File: config.mk
export PLATFORM = asap7
export DESIGN_NAME = video_timing_gen
export DESIGN_NICKNAME = d
export VERILOG_FILES = /design/src/rtl/video_timing_pkg.sv /design/src/rtl/video_timing_axis.sv /design/src/rtl/video_timing_gen.sv
export SDC_FILE = /design/constraint.sdc
export NUM_CORES = 1
export LEC_CHECK = 0
export ABC_AREA = 1
export BUFFER_PORTS_ARGS = -buffer_cell BUFx2_ASAP7_75t_R
export CORE_MARGIN = 1
export CORE_UTILIZATION = 42
export CORNER = WC
export CTS_CLUSTER_SIZE = 25
export DETAILED_ROUTE_END_ITERATION = 10
export GPL_TIMING_DRIVEN = 0
export SETUP_SLACK_MARGIN = 40.0
export SYNTH_ARGS = -nofsm -noshare
export SYNTH_HDL_FRONTEND = slang
export SYNTH_SLANG_ARGS = --single-unit
File: constraint.sdc
# times in ps, capacitances in fF
create_clock -name clk -period 2290 [get_ports clk]
set_input_delay 572.5 -clock clk [delete_from_list [all_inputs] [get_ports clk]]
set_output_delay 572.5 -clock clk [all_outputs]
set_load 0.5 [all_outputs]
File: src/rtl/video_timing_pkg.sv
// -----------------------------------------------------------------------------
// video_timing_pkg
//   Shared types and constants for the runtime-programmable video timing
//   generator.
//
//   Contents:
//     VT_W           - width of every counter and timing field
//     DEF_*_1080P    - default 1080p-style timing used as shadow reset values
//     timing_axis_t  - {period, sync, start, len} description of one axis.
//                      Period sits in the MSBs, which matches the layout of
//                      the cfg_h / cfg_v ports.
//     clamp_axis     - forces a loaded period up to a legal minimum
// -----------------------------------------------------------------------------
package video_timing_pkg;

    localparam int VT_W = 12;

    localparam int DEF_HPERIOD_1080P = 1100;
    localparam int DEF_HSYNC_1080P   = 22;
    localparam int DEF_HSTART_1080P  = 96;
    localparam int DEF_HWIDTH_1080P  = 960;
    localparam int DEF_VPERIOD_1080P = 1125;
    localparam int DEF_VSYNC_1080P   = 5;
    localparam int DEF_VSTART_1080P  = 30;
    localparam int DEF_VLINES_1080P  = 1080;

    typedef struct packed {
        logic [VT_W-1:0] period;
        logic [VT_W-1:0] sync;
        logic [VT_W-1:0] start;
        logic [VT_W-1:0] len;
    } timing_axis_t;

    // The counters need period-1 to be a reachable value, so a period
    // below the minimum is raised to it. The other fields pass unchanged.
    function automatic timing_axis_t clamp_axis(input timing_axis_t raw,
                                                input logic [VT_W-1:0] min_period);
        timing_axis_t t;
        t = raw;
        if (raw.period < min_period) begin
            t.period = min_period;
        end
        return t;
    endfunction

endpackage

File: src/rtl/video_timing_axis.sv
// -----------------------------------------------------------------------------
// video_timing_axis
//   One timing axis: a wrapping position counter plus sync and active-window
//   decode. The generator uses one instance for H (always advancing) and one
//   for V (advancing on the H wrap).
//
//   Ports:
//     clk, rstn   pixel clock, asynchronous active-low reset
//     en          low forces the counter to 0
//     adv         advance the counter this cycle
//     period      counter runs 0..period-1
//     sync        sync_act while cnt < sync
//     start, len  win_act while start <= cnt < start+len
//     cnt         current position
//     wrap        cnt is at period-1 (last position of the axis)
//     sync_act    sync region decode
//     win_act     active window decode
// -----------------------------------------------------------------------------
module video_timing_axis #(
    parameter int CNT_W = 12
) (
    input  logic             clk,
    input  logic             rstn,
    input  logic             en,
    input  logic             adv,
    input  logic [CNT_W-1:0] period,
    input  logic [CNT_W-1:0] sync,
    input  logic [CNT_W-1:0] start,
    input  logic [CNT_W-1:0] len,
    output logic [CNT_W-1:0] cnt,
    output logic             wrap,
    output logic             sync_act,
    output logic             win_act
);

    logic [CNT_W:0] win_end;

    assign wrap     = (cnt == period - CNT_W'(1));
    assign sync_act = (cnt < sync);

    // The window end is one bit wider so start+len never overflows. Since
    // cnt never reaches period, a window that extends past the period is
    // cut off there automatically.
    assign win_end  = {1'b0, start} + {1'b0, len};
    assign win_act  = (cnt >= start) && ({1'b0, cnt} < win_end);

    always_ff @(posedge clk or negedge rstn) begin
        if (!rstn) begin
            cnt <= '0;
        end else if (!en) begin
            cnt <= '0;
        end else if (adv) begin
            cnt <= wrap ? '0 : cnt + CNT_W'(1);
        end
    end

endmodule

File: src/rtl/video_timing_gen.sv
// -----------------------------------------------------------------------------
// video_timing_gen
//   Runtime-programmable video sync generator. It produces hsync, vsync and
//   de, a DMA line-prefetch pulse, the pixel/line position and a frame-start
//   strobe. Timing is written through cfg_* into shadow registers that only
//   take effect at a frame boundary (or immediately while en is low).
//
//   Ports:
//     clk, rstn        pixel clock, asynchronous active-low reset
//     en               run enable; low idles the generator at x=0, y=0
//     cfg_h, cfg_v     {period, sync, start, width/lines}, period in MSBs
//     cfg_hs_pol/vs_pol  sync active level (0 = active-low)
//     cfg_update       request a shadow load at the next frame boundary
//     cfg_ack          one-cycle pulse when the shadow load happens
//     hsync, vsync, de registered timing outputs
//     dma_req          one-cycle pulse requesting the next line fetch
//     frame_start      one-cycle pulse aligned with x_pos=0, y_pos=0
//     x_pos, y_pos     position aligned with de
//     frame_cnt        (only with VIDEO_TIMING_GEN_FRAME_CNT_EN) frame counter
//
//   Build option:
//     VIDEO_TIMING_GEN_FRAME_CNT_EN - adds the 16-bit frame_cnt output.
// -----------------------------------------------------------------------------
module video_timing_gen
    import video_timing_pkg::*;
#(
    parameter int CNT_W          = VT_W,
    parameter int DMA_LEAD_LINES = 1,
    parameter int DEF_HPERIOD    = DEF_HPERIOD_1080P,
    parameter int DEF_HSYNC      = DEF_HSYNC_1080P,
    parameter int DEF_HSTART     = DEF_HSTART_1080P,
    parameter int DEF_HWIDTH     = DEF_HWIDTH_1080P,
    parameter int DEF_VPERIOD    = DEF_VPERIOD_1080P,
    parameter int DEF_VSYNC      = DEF_VSYNC_1080P,
    parameter int DEF_VSTART     = DEF_VSTART_1080P,
    parameter int DEF_VLINES     = DEF_VLINES_1080P
) (
    input  logic               clk,
    input  logic               rstn,
    input  logic               en,
    input  logic [4*CNT_W-1:0] cfg_h,
    input  logic [4*CNT_W-1:0] cfg_v,
    input  logic               cfg_hs_pol,
    input  logic               cfg_vs_pol,
    input  logic               cfg_update,
    output logic               cfg_ack,
    output logic               hsync,
    output logic               vsync,
    output logic               de,
    output logic               dma_req,
    output logic               frame_start,
    output logic [CNT_W-1:0]   x_pos,
`ifdef VIDEO_TIMING_GEN_FRAME_CNT_EN
    output logic [CNT_W-1:0]   y_pos,
    output logic [15:0]        frame_cnt
`else
    output logic [CNT_W-1:0]   y_pos
`endif
);

    localparam logic [CNT_W:0] LEAD_EXT = (CNT_W+1)'(DMA_LEAD_LINES);

    timing_axis_t     h_cfg_q;
    timing_axis_t     v_cfg_q;
    logic             hs_pol_q;
    logic             vs_pol_q;
    logic             cfg_pending;

    logic [CNT_W-1:0] x;
    logic [CNT_W-1:0] y;
    logic             h_wrap;
    logic             v_wrap;
    logic             hs_act;
    logic             vs_act;
    logic             h_win;
    logic             v_win;

    logic             lpf;
    logic             load;

    logic [CNT_W:0]   h_end;
    logic [CNT_W-1:0] dma_x;
    logic [CNT_W:0]   lead_y;
    logic             lead_win;
    logic             dma_hit;

    video_timing_axis #(.CNT_W(CNT_W)) u_h_axis (
        .clk      (clk),
        .rstn     (rstn),
        .en       (en),
        .adv      (1'b1),
        .period   (h_cfg_q.period),
        .sync     (h_cfg_q.sync),
        .start    (h_cfg_q.start),
        .len      (h_cfg_q.len),
        .cnt      (x),
        .wrap     (h_wrap),
        .sync_act (hs_act),
        .win_act  (h_win)
    );

    video_timing_axis #(.CNT_W(CNT_W)) u_v_axis (
        .clk      (clk),
        .rstn     (rstn),
        .en       (en),
        .adv      (h_wrap),
        .period   (v_cfg_q.period),
        .sync     (v_cfg_q.sync),
        .start    (v_cfg_q.start),
        .len      (v_cfg_q.len),
        .cnt      (y),
        .wrap     (v_wrap),
        .sync_act (vs_act),
        .win_act  (v_win)
    );

    // A request seen in the last-pixel cycle itself still counts, so
    // cfg_update is folded in alongside the pending flag. While idle the
    // counters are parked at 0, so loading immediately is always safe.
    assign lpf  = en && h_wrap && v_wrap;
    assign load = (cfg_pending || cfg_update) && (lpf || !en);

    always_ff @(posedge clk or negedge rstn) begin
        if (!rstn) begin
            h_cfg_q     <= '{period: CNT_W'(DEF_HPERIOD), sync: CNT_W'(DEF_HSYNC),
                             start: CNT_W'(DEF_HSTART), len: CNT_W'(DEF_HWIDTH)};
            v_cfg_q     <= '{period: CNT_W'(DEF_VPERIOD), sync: CNT_W'(DEF_VSYNC),
                             start: CNT_W'(DEF_VSTART), len: CNT_W'(DEF_VLINES)};
            hs_pol_q    <= 1'b0;
            vs_pol_q    <= 1'b0;
            cfg_pending <= 1'b0;
            cfg_ack     <= 1'b0;
        end else begin
            cfg_ack <= load;
            if (load) begin
                h_cfg_q     <= clamp_axis(cfg_h, VT_W'(2));
                v_cfg_q     <= clamp_axis(cfg_v, VT_W'(1));
                hs_pol_q    <= cfg_hs_pol;
                vs_pol_q    <= cfg_vs_pol;
                cfg_pending <= 1'b0;
            end else if (cfg_update) begin
                cfg_pending <= 1'b1;
            end
        end
    end

    // The fetch point is the first pixel after the active window, pulled
    // back to the last pixel of the line when the window runs past it.
    assign h_end = {1'b0, h_cfg_q.start} + {1'b0, h_cfg_q.len};

    always_comb begin
        dma_x = h_end[CNT_W-1:0];
        if (h_end >= {1'b0, h_cfg_q.period}) begin
            dma_x = h_cfg_q.period - CNT_W'(1);
        end
    end

    // Line being prefetched, modulo the frame height. The lead is at most 3
    // and y < period, so a few conditional subtractions replace a divider
    // even for a one-line frame.
    always_comb begin
        lead_y = {1'b0, y} + LEAD_EXT;
        for (int i = 0; i < 4; i++) begin
            if (lead_y >= {1'b0, v_cfg_q.period}) begin
                lead_y = lead_y - {1'b0, v_cfg_q.period};
            end
        end
    end

    assign lead_win = (lead_y >= {1'b0, v_cfg_q.start}) &&
                      (lead_y < ({1'b0, v_cfg_q.start} + {1'b0, v_cfg_q.len}));
    assign dma_hit  = (x == dma_x) && lead_win;

    always_ff @(posedge clk or negedge rstn) begin
        if (!rstn) begin
            hsync       <= 1'b1;
            vsync       <= 1'b1;
            de          <= 1'b0;
            dma_req     <= 1'b0;
            frame_start <= 1'b0;
            x_pos       <= '0;
            y_pos       <= '0;
        end else if (!en) begin
            hsync       <= ~hs_pol_q;
            vsync       <= ~vs_pol_q;
            de          <= 1'b0;
            dma_req     <= 1'b0;
            frame_start <= 1'b0;
            x_pos       <= '0;
            y_pos       <= '0;
        end else begin
            hsync       <= ~(hs_act ^ hs_pol_q);
            vsync       <= ~(vs_act ^ vs_pol_q);
            de          <= h_win && v_win;
            dma_req     <= dma_hit;
            frame_start <= (x == '0) && (y == '0);
            x_pos       <= x;
            y_pos       <= y;
        end
    end

`ifdef VIDEO_TIMING_GEN_FRAME_CNT_EN
    always_ff @(posedge clk or negedge rstn) begin
        if (!rstn) begin
            frame_cnt <= 16'd0;
        end else if (!en) begin
            frame_cnt <= 16'd0;
        end else if (frame_start) begin
            frame_cnt <= frame_cnt + 16'd1;
        end
    end
`endif

endmodule

After elaboration in Yosys (flattened, before gate mapping)
Index checks and enable logic that the tools add are counted.
Storage, ports and cells
  output and inout bits: 30
  flip-flop bits (word level): 153
  word-level logic and storage cells: 93
  memory bits (read-only): 0
  memories: 0
  latch bits: 0
  input port bits: 102
  bits in writable memories: 0
Cells by class
  reductions and logical operators: 15
  bitwise logic cells: 6
  eq/ne operators: 4
  $lt $le $gt $ge: 15
  divide/modulo/power cells: 0
  add/sub/neg operators: 11
  mux-type cells: 21
  shifts and indexed selects: 0
  multipliers: 0
Operators by type and width (number)
  12-bit 2-to-1 mux: 10
  13-bit by 12-bit greater-or-equal comparator with 1-bit output: 6
  13-bit 2-to-1 mux: 4
  13-bit by 12-bit subtractor with 13-bit output: 4
  12-bit equality test: 3
  12-bit by 12-bit adder with 13-bit output: 2
  12-bit by 13-bit less-than comparator with 1-bit output: 2
  12-bit by 1-bit adder with 12-bit output (second input constant): 2
  12-bit greater-or-equal comparator: 2
  12-bit logical NOT: 2
  12-bit less-than comparator: 2
  12-bit by 1-bit subtractor with 12-bit output (second input constant): 2
  12-bit by 1-bit adder with 13-bit output (second input constant): 1
  13-bit less-than comparator: 1
  12-bit by 1-bit less-than comparator with 1-bit output (second input constant): 1
  12-bit by 2-bit less-than comparator with 1-bit output (second input constant): 1
  1-bit logical AND: 9
  1-bit 2-to-1 mux: 7
  1-bit NOT: 4
  1-bit logical OR: 2
  2-bit by 1-bit != test with 1-bit output (second input constant): 1
  2-bit nonzero test: 1
  1-bit XOR: 2
  1-bit logical NOT: 1

Depth between registers and ports, before layout
Gate-level depths: netlist (run 1).
  word-level depth: 13
  mapped depth: 52
  gate-level depth less buffers: 48

Hierarchy
Synthesis (run 1) repeated with hierarchy kept, for this count alone.
Unflattened totals
  cell total of the unflattened synthesis: 2649
  area total of the unflattened synthesis: 304.008 µm²
Modules (own cells, without submodules)
  video_timing_gen: times used 1, seq. area each 48.901 µm², area an instance 212.154 µm², cells each 1825
  video_timing_axis: times used 2, seq. area each 4.549 µm², area an instance 45.927 µm², cells each 412

Worst setup path before layout (run 1)
OpenSTA, ideal clock, no wires.
  path kind: reg2reg
  start point: register u_v_axis.cnt[1]
  end point: register dma_req
  slack: 363.1 ps
  arrival: 1891.7 ps
  path buffers: 3
  setup time: 35.2 ps
  stages on the path, launching flop included: 49
  required time: 2254.8 ps
  clock period less this slack: 1926.9 ps
  cell sequence: DFFASRHQNx1 BUFx3 AND2x2 NOR2x1 INVx1 FAx1 INVx1 FAx1 INVx1 FAx1 INVx1 MAJx2 AOI21x1 NAND3x1 AOI21x1 INVx1 AOI21x1 INVx2 [... 13 more ...] INVx1 OAI21x1 AOI21x1 NOR2x1 NAND2x1 INVx1 AOI21x1 NOR3x2 NOR2x2 BUFx6f NOR2x1 NOR2x1 AOI22x1 NAND2x1 NAND2x1 OAI21x1 AOI21x1 NOR2x2
On the way
  cells in the longest elaborated chain, start to end: 13
  elaborated cells between the ends (all ways): 18
  classes of those cells: add/sub (5); order compare (6); mux (5); reduce/logical (2)
RTL lines
  start, declared: RTL line video_timing_axis.sv:30  | output logic [CNT_W-1:0] cnt,
  start signal, assigned: RTL line video_timing_axis.sv:53  | cnt <= wrap ? '0 : cnt + CNT_W'(1);
  12-bit by 1-bit adder with 13-bit output (*): RTL line video_timing_gen.sv:162  | lead_y = {1'b0, y} + LEAD_EXT;
  13-bit by 12-bit subtractor with 13-bit output or 13-bit by 12-bit greater-or-equal comparator with 1-bit output (tied branches): RTL line video_timing_gen.sv:165, video_timing_gen.sv:164
  13-bit 2-to-1 mux (*): RTL line video_timing_gen.sv:164  | if (lead_y >= {1'b0, v_cfg_q.period}) begin
  13-bit by 12-bit subtractor with 13-bit output or 13-bit by 12-bit greater-or-equal comparator with 1-bit output (tied branches): RTL line video_timing_gen.sv:165, video_timing_gen.sv:164
  13-bit 2-to-1 mux (*): RTL line video_timing_gen.sv:164
  13-bit by 12-bit subtractor with 13-bit output or 13-bit by 12-bit greater-or-equal comparator with 1-bit output (tied branches): RTL line video_timing_gen.sv:165, video_timing_gen.sv:164
  13-bit 2-to-1 mux (*): RTL line video_timing_gen.sv:164
  13-bit by 12-bit subtractor with 13-bit output or 13-bit by 12-bit greater-or-equal comparator with 1-bit output (tied branches): RTL line video_timing_gen.sv:165, video_timing_gen.sv:164
  13-bit 2-to-1 mux (*): RTL line video_timing_gen.sv:164
  13-bit by 12-bit greater-or-equal comparator with 1-bit output or 13-bit less-than comparator (tied branches): RTL line video_timing_gen.sv:170, video_timing_gen.sv:171
  1-bit logical AND (*): RTL line video_timing_gen.sv:170  | assign lead_win = (lead_y >= {1'b0, v_cfg_q.start}) &&
  1-bit logical AND (*): RTL line video_timing_gen.sv:172  | assign dma_hit = (x == dma_x) && lead_win;
  1-bit 2-to-1 mux (*): RTL line video_timing_gen.sv:183  | end else if (!en) begin
  end signal, assigned: RTL line video_timing_gen.sv:195  | dma_req <= dma_hit;
  end, declared: RTL line video_timing_gen.sv:50  | output logic dma_req,
Every way passes the cells marked *; elsewhere a longest branch is shown, timed or not.
A chain may end at the register's enable or synchronous reset.

Final worst setup path (run 1)
Ends and elaborated chain as after synthesis.

==> reports/results.tsv, run 1 <==
stage	metric	value	unit
setup_path	critical path's slowest cell	DFFASRHQNx1	
floorplan	die width	27.21	um
power	Tot Pwr	418.9	uW
drt	router iterations before antenna repair	4	
sta	Slew @ Worst Pin	274.4	ps
power	power density over the cells	1402	nW/um^2
layout	n_diodes	0	
sta	RSZ-0062 raised after global routing	no	
layout	commonest non-fill, non-tap cell in the layout	INVx1	
global_routing	gr usage total	11.72	%
drt	routed length on M3	3766	um
placement	I/O Buffers	131	
layout	synthesis-to-layout area growth	11.92	%
drt	DR iter-0 viols	400	
setup_path	CP required	2368	ps
setup_path	crit-path most repeated cell	INVx1	
clock_tree	Clock Tree Buf Depth	2	
setup_path	crit path DAT	2205	ps
clock_tree	hold buffers post-CTS	0	
flow_run	max-cap viol count	0	
drt	M4 routed WL	615	um
synthesis	#FFs+latches synth	153	
setup_path	Setup CP Type	reg -> reg	
drt	routed vias	20860	
placement	RePlAce Congestion	0.6172	
synthesis	post-synthesis compound-gate area fraction	28.94	%
sta	setup slack after layout	163.0	ps
synthesis	ranking of synthesized cells by area	DFFASRHQNx1, OAI21x1, AOI21x1, NOR2x1, NAND2x1	
layout	commonest non-fill, non-tap cells in the layout	INVx1, NOR2x1, NAND2x1	
layout	final-stage net count	2674	
setup_path	Max FO, Critical Path	10	
synthesis	ys flop type	DFFASRHQNx1	
floorplan	Initial Util	42.25	%
synthesis	largest family of logic cells by synthesized area	simple AND/OR/NAND/NOR gates	
setup_path	Top delay family on crit path	simple AND/OR/NAND/NOR gates	
power	Leak Pwr	3243	nW
sta	setup violators final	0	
global_routing	total gr overflow	0	
clock_tree	insertion delay to the later sink of the worst-skew pair	117	ps
clock_tree	H-tree depth	4	
sta	period utilization	92.88	%
clock_tree	CTS Root Cell	BUFx8	
drt	Post-DRT Antenna Nets	0	
placement	pre-CTS setup slack	45.98	ps
synthesis	Mapped Area	266.9	um^2
sta	clock skew	11.87	ps
synthesis	simple-gate share of the synthesized area	31.20	%
drt	DRC viols	0	
synthesis	Synth top area share	21.73	%
synthesis	Cells after Synth	2250	
floorplan	Placement Rows	93	
synthesis	sequential share of the synthesized area	21.73	%
setup_path	Bufs and invs on worst path	11	
global_routing	largest net degree at the start of global routing	69	
min_path	hold depth	2	
clock_tree	clock transition at the registers of the reported paths	20	ps
setup_path	critical path capture point type	flip-flop	
synthesis	fraction of registers with async set/reset	100.0	%
global_routing	first-pass GRT wire length	10740	um
synthesis	Cell variety after synth	45	
drt	Top Layer Used	M7	
global_routing	vias in the first global route	19160	
floorplan	Die H	27.21	um
min_path	Hold Crit Class	reg -> reg	
clock_tree	TritonCTS buffer count	17	
power	peak supply drop	0.6353	mV
floorplan	Die ar.	740.4	um^2
synthesis	yosys warns	1	
layout	fraction of layout cells with a size suffix above 1	22.60	%
run_status	status	finished clean	
sta	Final Hold Vio Count	0	
setup_path	slowest stage delay, CP	107	ps
layout	fill count	3421	
floorplan	Ports	132	
setup_path	R2R cell count	48	
sta	Pins Over Slew Limit	0	
drt	drt total wl	7197	um
sta	min cycle time layout	2127	ps
sta	setup TNS	0	ps
sta	Max Clock Freq	470.1	MHz
synthesis	XOR/XNOR Fraction of Synth Area	7.750	%
clock_tree	Clock Sinks	153	
synthesis	adder-cell share of the synthesized area	1.502	%
setup_path	critical path depth in cells	48	
clock_tree	CTS tree	built	
placement	hpwl dp	6006	um
synthesis	syn avg cell area	0.1186	um^2
sta	Slew headroom	14.25	%
setup_path	crit path launch type	flip-flop	
drt	M2 Wirelength	2654	um
drt	DR vias/cell	7.428	
synthesis	area leader, netlist	DFFASRHQNx1	
floorplan	core area	631.9	um^2
drt	Wirelength per Cell	2.563	um
[per-stage QoR]
stage                     hold WS (ps)  std cells  util, %  area (um^2)
after global routing             105.3       2808    47.28        298.8
after floorplan                  98.80       2402        -        273.6
after global placement           102.9       2766    45.89        289.9
after detailed placement         103.3       2768    46.04        290.9
final                            103.6       2808    47.28        298.8
after CTS                        103.8       2800    47.19        298.2
[final cells by class]
class / instances / area, um^2 / area share, %
inverter: 326 / 14.54 / 4.865
buffer: 100 / 9.127 / 3.055
tie: 153 / 6.692 / 2.240
tap: 233 / 6.794 / 2.274
clock inverter: 12 / 1.531 / 0.5124
multi-input combinational: 1670 / 185.3 / 62.00
timing repair buffer: 141 / 11.11 / 3.719
sequential: 153 / 58.00 / 19.41
clock buffer: 20 / 5.730 / 1.918
[cell usage after synthesis (6+ instances only)]
| master | instances |
|---|---|
| AND2x2 | 44 |
| AND3x1 | 124 |
| AND5x1 | 6 |
| AO21x1 | 154 |
| AO221x1 | 15 |
| AO22x1 | 16 |
| AOI211x1 | 6 |
| AOI21x1 | 203 |
| AOI22x1 | 10 |
| BUFx2 | 68 |
| BUFx3 | 12 |
| BUFx6f | 13 |
| DFFASRHQNx1 | 153 |
| FAx1 | 10 |
| INVx1 | 308 |
| INVx2 | 18 |
| MAJx2 | 15 |
| NAND2x1 | 222 |
| NAND2x2 | 23 |
| NAND3x1 | 59 |
| NOR2x1 | 245 |
| NOR2x2 | 19 |
| NOR3x1 | 42 |
| OA211x2 | 14 |
| OA21x2 | 33 |
| OA22x2 | 6 |
| OAI21x1 | 218 |
| OR3x1 | 28 |
| XNOR2x2 | 8 |
| XOR2x2 | 121 |
[repair_timing]
action	4_1_cts	5_1_grt
gates resized for setup	1	0
gates cloned	0	0
setup endpoints to repair	1	1
pin swaps	0	3
setup buffers	0	8
[worst min-delay path: stages (launching register included)]
cell	delay (ps)
DFFASRHQNx1	77
INVx1	16
AO21x1	32
[registers in the layout, summed over array words and instances, names as in the netlist, 12 cells and up]
name          count
x_pos            12
u_h_axis.cnt     12
y_pos            12
v_cfg_q          48
u_v_axis.cnt     12
h_cfg_q          48
[per-layer routing]
metal,vias to the layer above,global-route usage (%)
M7,-,0.07575
M2,11700,26.55
M1,7880,-
M3,1119,25.67
M5,2,1.876
M4,154,2.345
M6,2,0.008416
[worst paths after layout]
path                            startpoint           to  slack (ps)
min reg2reg                    h_cfg_q[24]  h_cfg_q[24]         104
min in group asynchronous             rstn  v_cfg_q[17]         462
max                        u_v_axis.cnt[1]      dma_req         163
min                            h_cfg_q[24]  h_cfg_q[24]         104
max in group asynchronous             rstn  v_cfg_q[46]        1647
max reg2reg                u_v_axis.cnt[1]      dma_req         163
[power breakdown]
part | internal (mW) | switching (mW)
Combinational | 0.113 | 0.166
Sequential | 0.0560 | 0.00722
Clock | 0.0439 | 0.0296
Total | 0.213 | 0.203
[cells by family (layout without fill, tap and decap cells)]
group | after synthesis | in the layout
XOR/XNOR | 129 | 129
AO/OA/AOI/OAI | 687 | 687
adder cells (fa/ha/maj) | 25 | 25
flip-flops | 153 | 153
other | 1 | 153
buffers and inverters | 426 | 599
AND/OR/NAND/NOR | 829 | 829
(Power assumes the default switching activity.)
==> inputs of run 2 (changes only) <==
Settings changed: CORE_UTILIZATION 42 to 45.
==> run 2 against run 1 <==
- sequential power barely moved
- clock power rose by 5.7%
- via count rose by 1.2%
- worst hold slack got worse by 0.18 ps
- largest cell class unchanged
- register-to-register slack got worse by 3 ps
- non-clock buffer count fell by 2
- cell count fell by 2.0%
- critical path type unchanged
- wire length fell by 1.2%
- power rose by 0.86%
- setup slack got worse by 2.5 ps
- critical endpoint unchanged
- fmax fell by 0.12%
- sequential share of layout area barely moved
==> reports/results.tsv, run 2 (same netlist as run 1, synthesis figures left out) <==
stage	metric	value	unit	change
drt	router iterations before antenna repair	6		was 4
setup_path	Top delay family on crit path	buffers and inverters		was simple AND/OR/NAND/NOR gates
setup_path	Setup CP Type	reg -> reg		unchanged
floorplan	Die ar.	694.6	um^2	was 740.4 um^2
floorplan	Die H	26.36	um	was 27.21 um
clock_tree	H-tree depth	4		unchanged
sta	Final Hold Vio Count	0		unchanged
setup_path	CP required	2371	ps	was 2368 ps
layout	fill count	3211		was 3421
setup_path	critical path capture point type	flip-flop		unchanged
min_path	Worst Hold Launch	vs_pol_q		was h_cfg_q[24]
drt	Wirelength per Cell	2.586	um	was 2.563 um
placement	I/O Buffers	131		unchanged
layout	commonest non-fill, non-tap cells in the layout	INVx1, NOR2x1, NAND2x1		unchanged
drt	DR vias/cell	7.672		was 7.428
layout	biggest regs	h_cfg_q x48, v_cfg_q x48		unchanged
floorplan	die width	26.36	um	was 27.21 um
min_path	hold depth	2		unchanged
sta	Slew @ Worst Pin	277.0	ps	was 274.4 ps
clock_tree	CTS Root Cell	BUFx8		unchanged
global_routing	largest net degree at the start of global routing	67		was 69
drt	routed vias	21110		was 20.86k
setup_path	crit path launch type	flip-flop		unchanged
global_routing	first-pass GRT wire length	10690	um	was 10740 um
sta	Slew headroom	13.45	%	was 14.25%
setup_path	Critical R2R Launch	u_v_axis.cnt[1]		unchanged
run_status	status	finished clean		unchanged
layout	final-stage net count	2672		was 2674
min_path	Hold Crit Endpoint	vsync		was h_cfg_q[24]
power	Tot Pwr	422.5	uW	was 418.9 uW
clock_tree	Clock Sinks	153		unchanged
global_routing	gr usage total	12.24	%	was 11.72%
sta	clock skew	12.60	ps	was 11.87 ps
global_routing	vias in the first global route	18620		was 19.16k
setup_path	worst reg-to-reg setup slack	160	ps	was 163 ps
sta	setup slack after layout	160.4	ps	was 163.0 ps
placement	RePlAce Congestion	0.6064		was 0.6172
sta	Pins Over Slew Limit	0		unchanged
layout	n_diodes	0		unchanged
clock_tree	clock transition at the registers of the reported paths	21	ps	was 20 ps
placement	pre-CTS setup slack	72.48	ps	was 45.98 ps
clock_tree	Clock Tree Buf Depth	2		unchanged
floorplan	Ports	132		unchanged
power	peak supply drop	0.6354	mV	was 0.6353 mV
flow_run	max-cap viol count	0		unchanged
placement	hpwl dp	6006	um	about the same
global_routing	total gr overflow	0		unchanged
layout	FF+latch area	58.00	um^2	unchanged
clock_tree	CTS tree	built		unchanged
floorplan	Initial Util	45.72	%	was 42.25%
drt	DRC viols	0		unchanged
layout	synthesis-to-layout area growth	11.65	%	was 11.92%
floorplan	core area	583.9	um^2	was 631.9 um^2
sta	period utilization	93.00	%	was 92.88%
sta	setup TNS	0	ps	unchanged
drt	drt total wl	7114	um	was 7197 um
floorplan	Placement Rows	89		was 93
power	power density over the cells	1418	nW/um^2	was 1402 nW/um^2
setup_path	Bufs and invs on worst path	12		was 11
sta	RSZ-0062 raised after global routing	no		unchanged
sta	setup violators final	0		unchanged
drt	Post-DRT Antenna Nets	0		unchanged
setup_path	Reg2Reg Capture Point	dma_req		unchanged
layout	commonest non-fill, non-tap cell in the layout	INVx1		unchanged
setup_path	Max FO, Critical Path	10		unchanged
setup_path	critical path's slowest cell	DFFASRHQNx1		unchanged
layout	fraction of layout cells with a size suffix above 1	22.54	%	was 22.60%
power	Leak Pwr	3248	nW	was 3243 nW
setup_path	slowest stage delay, CP	106	ps	was 107 ps
sta	min cycle time layout	2130	ps	was 2127 ps
layout	area of the multi-input gates	185.3	um^2	unchanged
setup_path	crit path DAT	2210	ps	was 2205 ps
clock_tree	insertion delay to the later sink of the worst-skew pair	119	ps	was 117 ps
setup_path	R2R cell count	48		unchanged
clock_tree	TritonCTS buffer count	17		unchanged
sta	Max Clock Freq	469.6	MHz	was 470.1 MHz
drt	DR iter-0 viols	372		was 400
min_path	Hold Crit Class	reg -> reg		unchanged
[run 2: changes by cell type in the layout (fill, tap and decap cells not counted), moves of 3 or more]
cell,previous run,this run
INVx4,7,1
BUFx2,207,204
INVx6,0,5
CKINVDCx6p67,1,4
[run 2: layout make-up]
class	count	area share [%]
inverters	326	4.877
clock buffers	19	1.908
multi-input cells	1670	62.16
flip-flops and latches	153	19.46
tie cells	153	2.245
repair buffers	139	3.679
clock inverters	13	0.8708
plain buffers	100	3.062
well taps	178	1.742
[run 2: per-layer routing]
metal | track usage, % | routed length [um] | share of wire, %
M2 | 31.24 | 2846 | 40
M3 | 24.42 | 3430 | 48
M4 | 2.396 | 732 | 10
M5 | 1.367 | 100 | 1.4
M6 | 0 | 4 | 0.056
M7 | 0 | 0 | 0
[run 2: through the flow]
stage	hold WS, ps	instance area (um^2)	cells	util [%]
floorplan	98.80	273.6	2402	-
global placement	102.6	288.3	2711	49.38
detailed placement	102.9	289.3	2713	49.55
CTS	103.1	297.6	2745	50.96
global route	104.1	298.0	2751	51.04
finish	103.4	298.0	2751	51.04
[run 2: power breakdown]
group | internal (mW) | total [mW] | switching [mW]
sequential | 0.0560 | 0.0637 | 0.00734
clock | 0.0453 | 0.0778 | 0.0324
combinational | 0.113 | 0.281 | 0.165
[run 2: worst register-to-register path, delay by kind of cell (launching register included)]
family | cells | stage delay [ps]
XOR/XNOR | 1 | 59
AO/OA/AOI/OAI | 14 | 528
flip-flops | 1 | 106
AND/OR/NAND/NOR | 16 | 537
buffers and inverters | 12 | 570
adder cells (fa/ha/maj) | 5 | 294
[run 2: worst max-delay path by stage]
stage / cells past startpoint / from / endpoint
2_1_floorplan: 48 / u_v_axis.cnt[1] / dma_req
6_report: 48 / u_v_axis.cnt[1] / dma_req
5_1_grt: 48 / u_v_axis.cnt[1] / dma_req
4_1_cts: 48 / u_v_axis.cnt[1] / dma_req
3_3_place_gp: 48 / u_v_axis.cnt[1] / dma_req
3_5_place_dp: 48 / u_v_axis.cnt[1] / dma_req
[run 2: timing repair]
item,4_1_cts,5_1_grt
setup buffers,0,6
setup endpoints to repair,0,1
hold buffers,0,0
resized for setup,0,1
==> inputs of run 3 (changes only) <==
Settings changed: ABC_AREA 1 to default, PLACE_DENSITY from default to 0.67.
Clock period 2290 ps to 1807 ps, I/O delays scaled along.
==> run 3 against run 2 <==
- core utilization is 2.2 points higher
- worst hold slack better by 3.1 ps
- design area shrank 12%
- sequential share of layout area rose by 2.5 points
- clock skew down 1.4 ps
- the run now ends with negative setup slack unresolved
- cell count down 16%
- synthesized cell count down 22%
==> reports/results.tsv, run 3 <==
stage	metric	value	unit	change
run_status	status	finished, violations left		was finished clean
run_status	failing checks	negative setup slack		
placement	pre-CTS setup slack	-407.7	ps	was 72.48 ps
synthesis	fraction of registers with async set/reset	100.0	%	unchanged
drt	drt total wl	6124	um	was 7114 um
setup_path	slowest stage delay, CP	116	ps	was 106 ps
clock_tree	CTS tree	built		unchanged
power	Tot Pwr	408.0	uW	was 422.5 uW
synthesis	yosys warns	1		unchanged
floorplan	Die ar.	596.9	um^2	was 694.6 um^2
min_path	Hold Crit Class	reg -> reg		unchanged
clock_tree	CTS Root Cell	BUFx8		unchanged
clock_tree	hold buffers post-CTS	0		unchanged
setup_path	Setup CP Type	reg -> reg		unchanged
layout	n_diodes	0		unchanged
synthesis	Mapped Area	226.4	um^2	was 266.9 um^2
sta	Slew @ Worst Pin	197.1	ps	was 277.0 ps
drt	router iterations before antenna repair	4		was 6
sta	setup slack after layout	-137.7	ps	was 160.4 ps
sta	RSZ-0062 raised after global routing	yes		was no
sta	min cycle time layout	1945	ps	was 2130 ps
layout	fraction of layout cells with a size suffix above 1	44.95	%	was 22.54%
placement	RePlAce Congestion	0.6212		was 0.6064
floorplan	die width	24.43	um	was 26.36 um
layout	biggest regs	h_cfg_q x48, v_cfg_q x48		unchanged
sta	Max Clock Freq	514.2	MHz	was 469.6 MHz
drt	Wirelength per Cell	2.648	um	was 2.586 um
layout	final-stage net count	2249		was 2672
setup_path	critical path capture point type	flip-flop		unchanged
clock_tree	clock transition at the registers of the reported paths	19	ps	was 21 ps
placement	I/O Buffers	130		was 131
synthesis	ranking of synthesized cells by area	DFFASRHQNx1, XNOR2x2, AO21x1, MAJx2, NOR2x1		was DFFASRHQNx1, OAI21x1, AOI21x1, NOR2x1, NAND2x1
floorplan	Placement Rows	82		was 89
setup_path	CP required	1908	ps	was 2371 ps
layout	commonest non-fill, non-tap cell in the layout	BUFx2		was INVx1
placement	hpwl dp	4884	um	was 6006 um
drt	Post-DRT Antenna Nets	0		unchanged
sta	period utilization	107.6	%	was 93.00%
layout	synthesis-to-layout area growth	16.43	%	was 11.65%
synthesis	most common cell in the netlist	AO21x1		was INVx1
synthesis	Synth top area share	25.61	%	was 21.73%
synthesis	Cells after Synth	1748		was 2250
synthesis	Cell variety after synth	54		was 45
power	Leak Pwr	3209	nW	was 3248 nW
global_routing	first-pass GRT wire length	9196	um	was 10690 um
clock_tree	Clock Tree Buf Depth	2		unchanged
setup_path	crit path launch type	flip-flop		unchanged
sta	clock skew	11.19	ps	was 12.60 ps
drt	DR vias/cell	7.936		was 7.672
floorplan	Initial Util	45.75	%	was 45.72%
layout	non-filler instance count after layout	2313		was 2751
layout	commonest non-fill, non-tap cells in the layout	BUFx2, AO21x1, DFFASRHQNx1, TIEHIx1, XNOR2x2		was INVx1, NOR2x1, NAND2x1
power	power density over the cells	1548	nW/um^2	was 1418 nW/um^2
synthesis	sequential share of the synthesized area	25.61	%	was 21.73%
clock_tree	H-tree depth	4		unchanged
clock_tree	insertion delay to the later sink of the worst-skew pair	116	ps	was 119 ps
synthesis	ys flop type	DFFASRHQNx1		unchanged
placement	Post-DP Area	248.4	um^2	was 289.3 um^2
floorplan	Die H	24.43	um	was 26.36 um
global_routing	vias in the first global route	16680		was 18.62k
floorplan	Ports	132		unchanged
sta	Final Hold Vio Count	0		unchanged
drt	DR iter-0 viols	340		was 372
sta	setup violators final	1		was 0
placement	placed cell count	2196		was 2713
sta	Slew headroom	38.41	%	was 13.45%
floorplan	core area	495.0	um^2	was 583.9 um^2
drt	routed vias	18360		was 21.11k
drt	DRC viols	0		unchanged
setup_path	crit path DAT	2046	ps	was 2210 ps
synthesis	#FFs+latches synth	153		unchanged
setup_path	critical path's slowest cell	DFFASRHQNx1		unchanged
synthesis	area leader, netlist	DFFASRHQNx1		unchanged
synthesis	syn avg cell area	0.1295	um^2	was 0.1186 um^2
flow_run	max-cap viol count	0		unchanged
global_routing	largest net degree at the start of global routing	54		was 67
sta	Pins Over Slew Limit	0		unchanged
clock_tree	Clock Sinks	153		unchanged
global_routing	total gr overflow	0		unchanged
layout	Finished Cell Area	263.6	um^2	was 298.0 um^2
setup_path	Max FO, Critical Path	5		was 10
synthesis	commonest cells in the synthesized netlist	AO21x1, DFFASRHQNx1, XNOR2x2, INVx1, MAJx2		was INVx1, NOR2x1, NAND2x1, OAI21x1, AOI21x1
clock_tree	TritonCTS buffer count	17		unchanged
global_routing	gr usage total	12.35	%	was 12.24%
power	peak supply drop	0.9925	mV	was 0.6354 mV
## run 3: power by group
part	switching, mW	leakage [nW]	internal (mW)	total (mW)
logic	0.109	2740	0.123	0.234
clock network	0.0346	141	0.0565	0.0912
registers	0.0112	332	0.0711	0.0827
total	0.155	3210	0.250	0.408
## run 3: repair_timing
item,4_1_cts,5_1_grt
resized for setup,43,5
setup buffers,77,5
cloned,4,0
endpoints found under the setup margin,1,1
pin swaps,58,13
## run 3: cells by family (layout without fill, tap and decap cells)
logic type / count (synthesis) / count (layout) / synth area share (%)
other: 1 / 153 / 0.01932
xor gates and xnor gates: 178 / 178 / 12.65
adders and majority gates: 131 / 131 / 7.914
buffers and inverters: 230 / 479 / 6.137
DFF: 153 / 153 / 25.61
AOI/OAI and AO/OA: 424 / 424 / 21.64
and+or+nand+nor: 631 / 631 / 26.03
## run 3: per-stage QoR
step | utilization (%) | hold WS (ps) | TNS, ps
after CTS | 53.14 | 106.7 | -125.1
final | 53.26 | 106.5 | -137.7
after global routing | 53.26 | 110.3 | -184.5
after detailed placement | 50.19 | 106.4 | -407.7
after global placement | 50.00 | 106.0 | -395.4
after floorplan | - | 99.91 | -183.8
## run 3: worst paths after layout
check,startpoint,to,slack [ps],cells after the start
setup / recovery,u_v_axis.cnt[0],dma_req,-138,41
hold / removal,h_cfg_q[35],h_cfg_q[35],107,2
setup reg to reg,u_v_axis.cnt[0],dma_req,-138,41
hold reg to reg,h_cfg_q[35],h_cfg_q[35],107,2
max in group asynchronous,rstn,h_cfg_q[26],1211,3
min in group asynchronous,rstn,v_cfg_q[12],340,1
## run 3: area by class of cell
class,count,area (um^2)
Sequential cell,153,58.00
Fill cell,2619,231.3
Timing Repair Buffer,218,17.61
Multi-Input combinational cell,1364,155.4
Clock buffer,23,5.978
Inverter,123,5.497
Tie cell,153,6.692
Buffer,107,8.850
Clock inverter,8,0.7873
Tap cell,164,4.782
## run 3: routing by layer
layer / global-route usage, % / wire length (um) / vias up
M3: 27.11 / 3180 / 1212
M2: 27.03 / 2148 / 10270
M6: 0 / 0 / 0
M5: 2.782 / 191 / 0
M1: - / - / 6760
M7: 0 / 0 / -
M4: 2.783 / 604 / 109
## run 3: worst max-delay path, delay by kind of cell (launching register included)
kind / cells / cell delay [ps]
fa+ha+maj: 6 / 293
buf+inv: 9 / 314
compound gates: 13 / 662
xor+xnor: 1 / 54
simple gates: 12 / 482
flops: 1 / 116
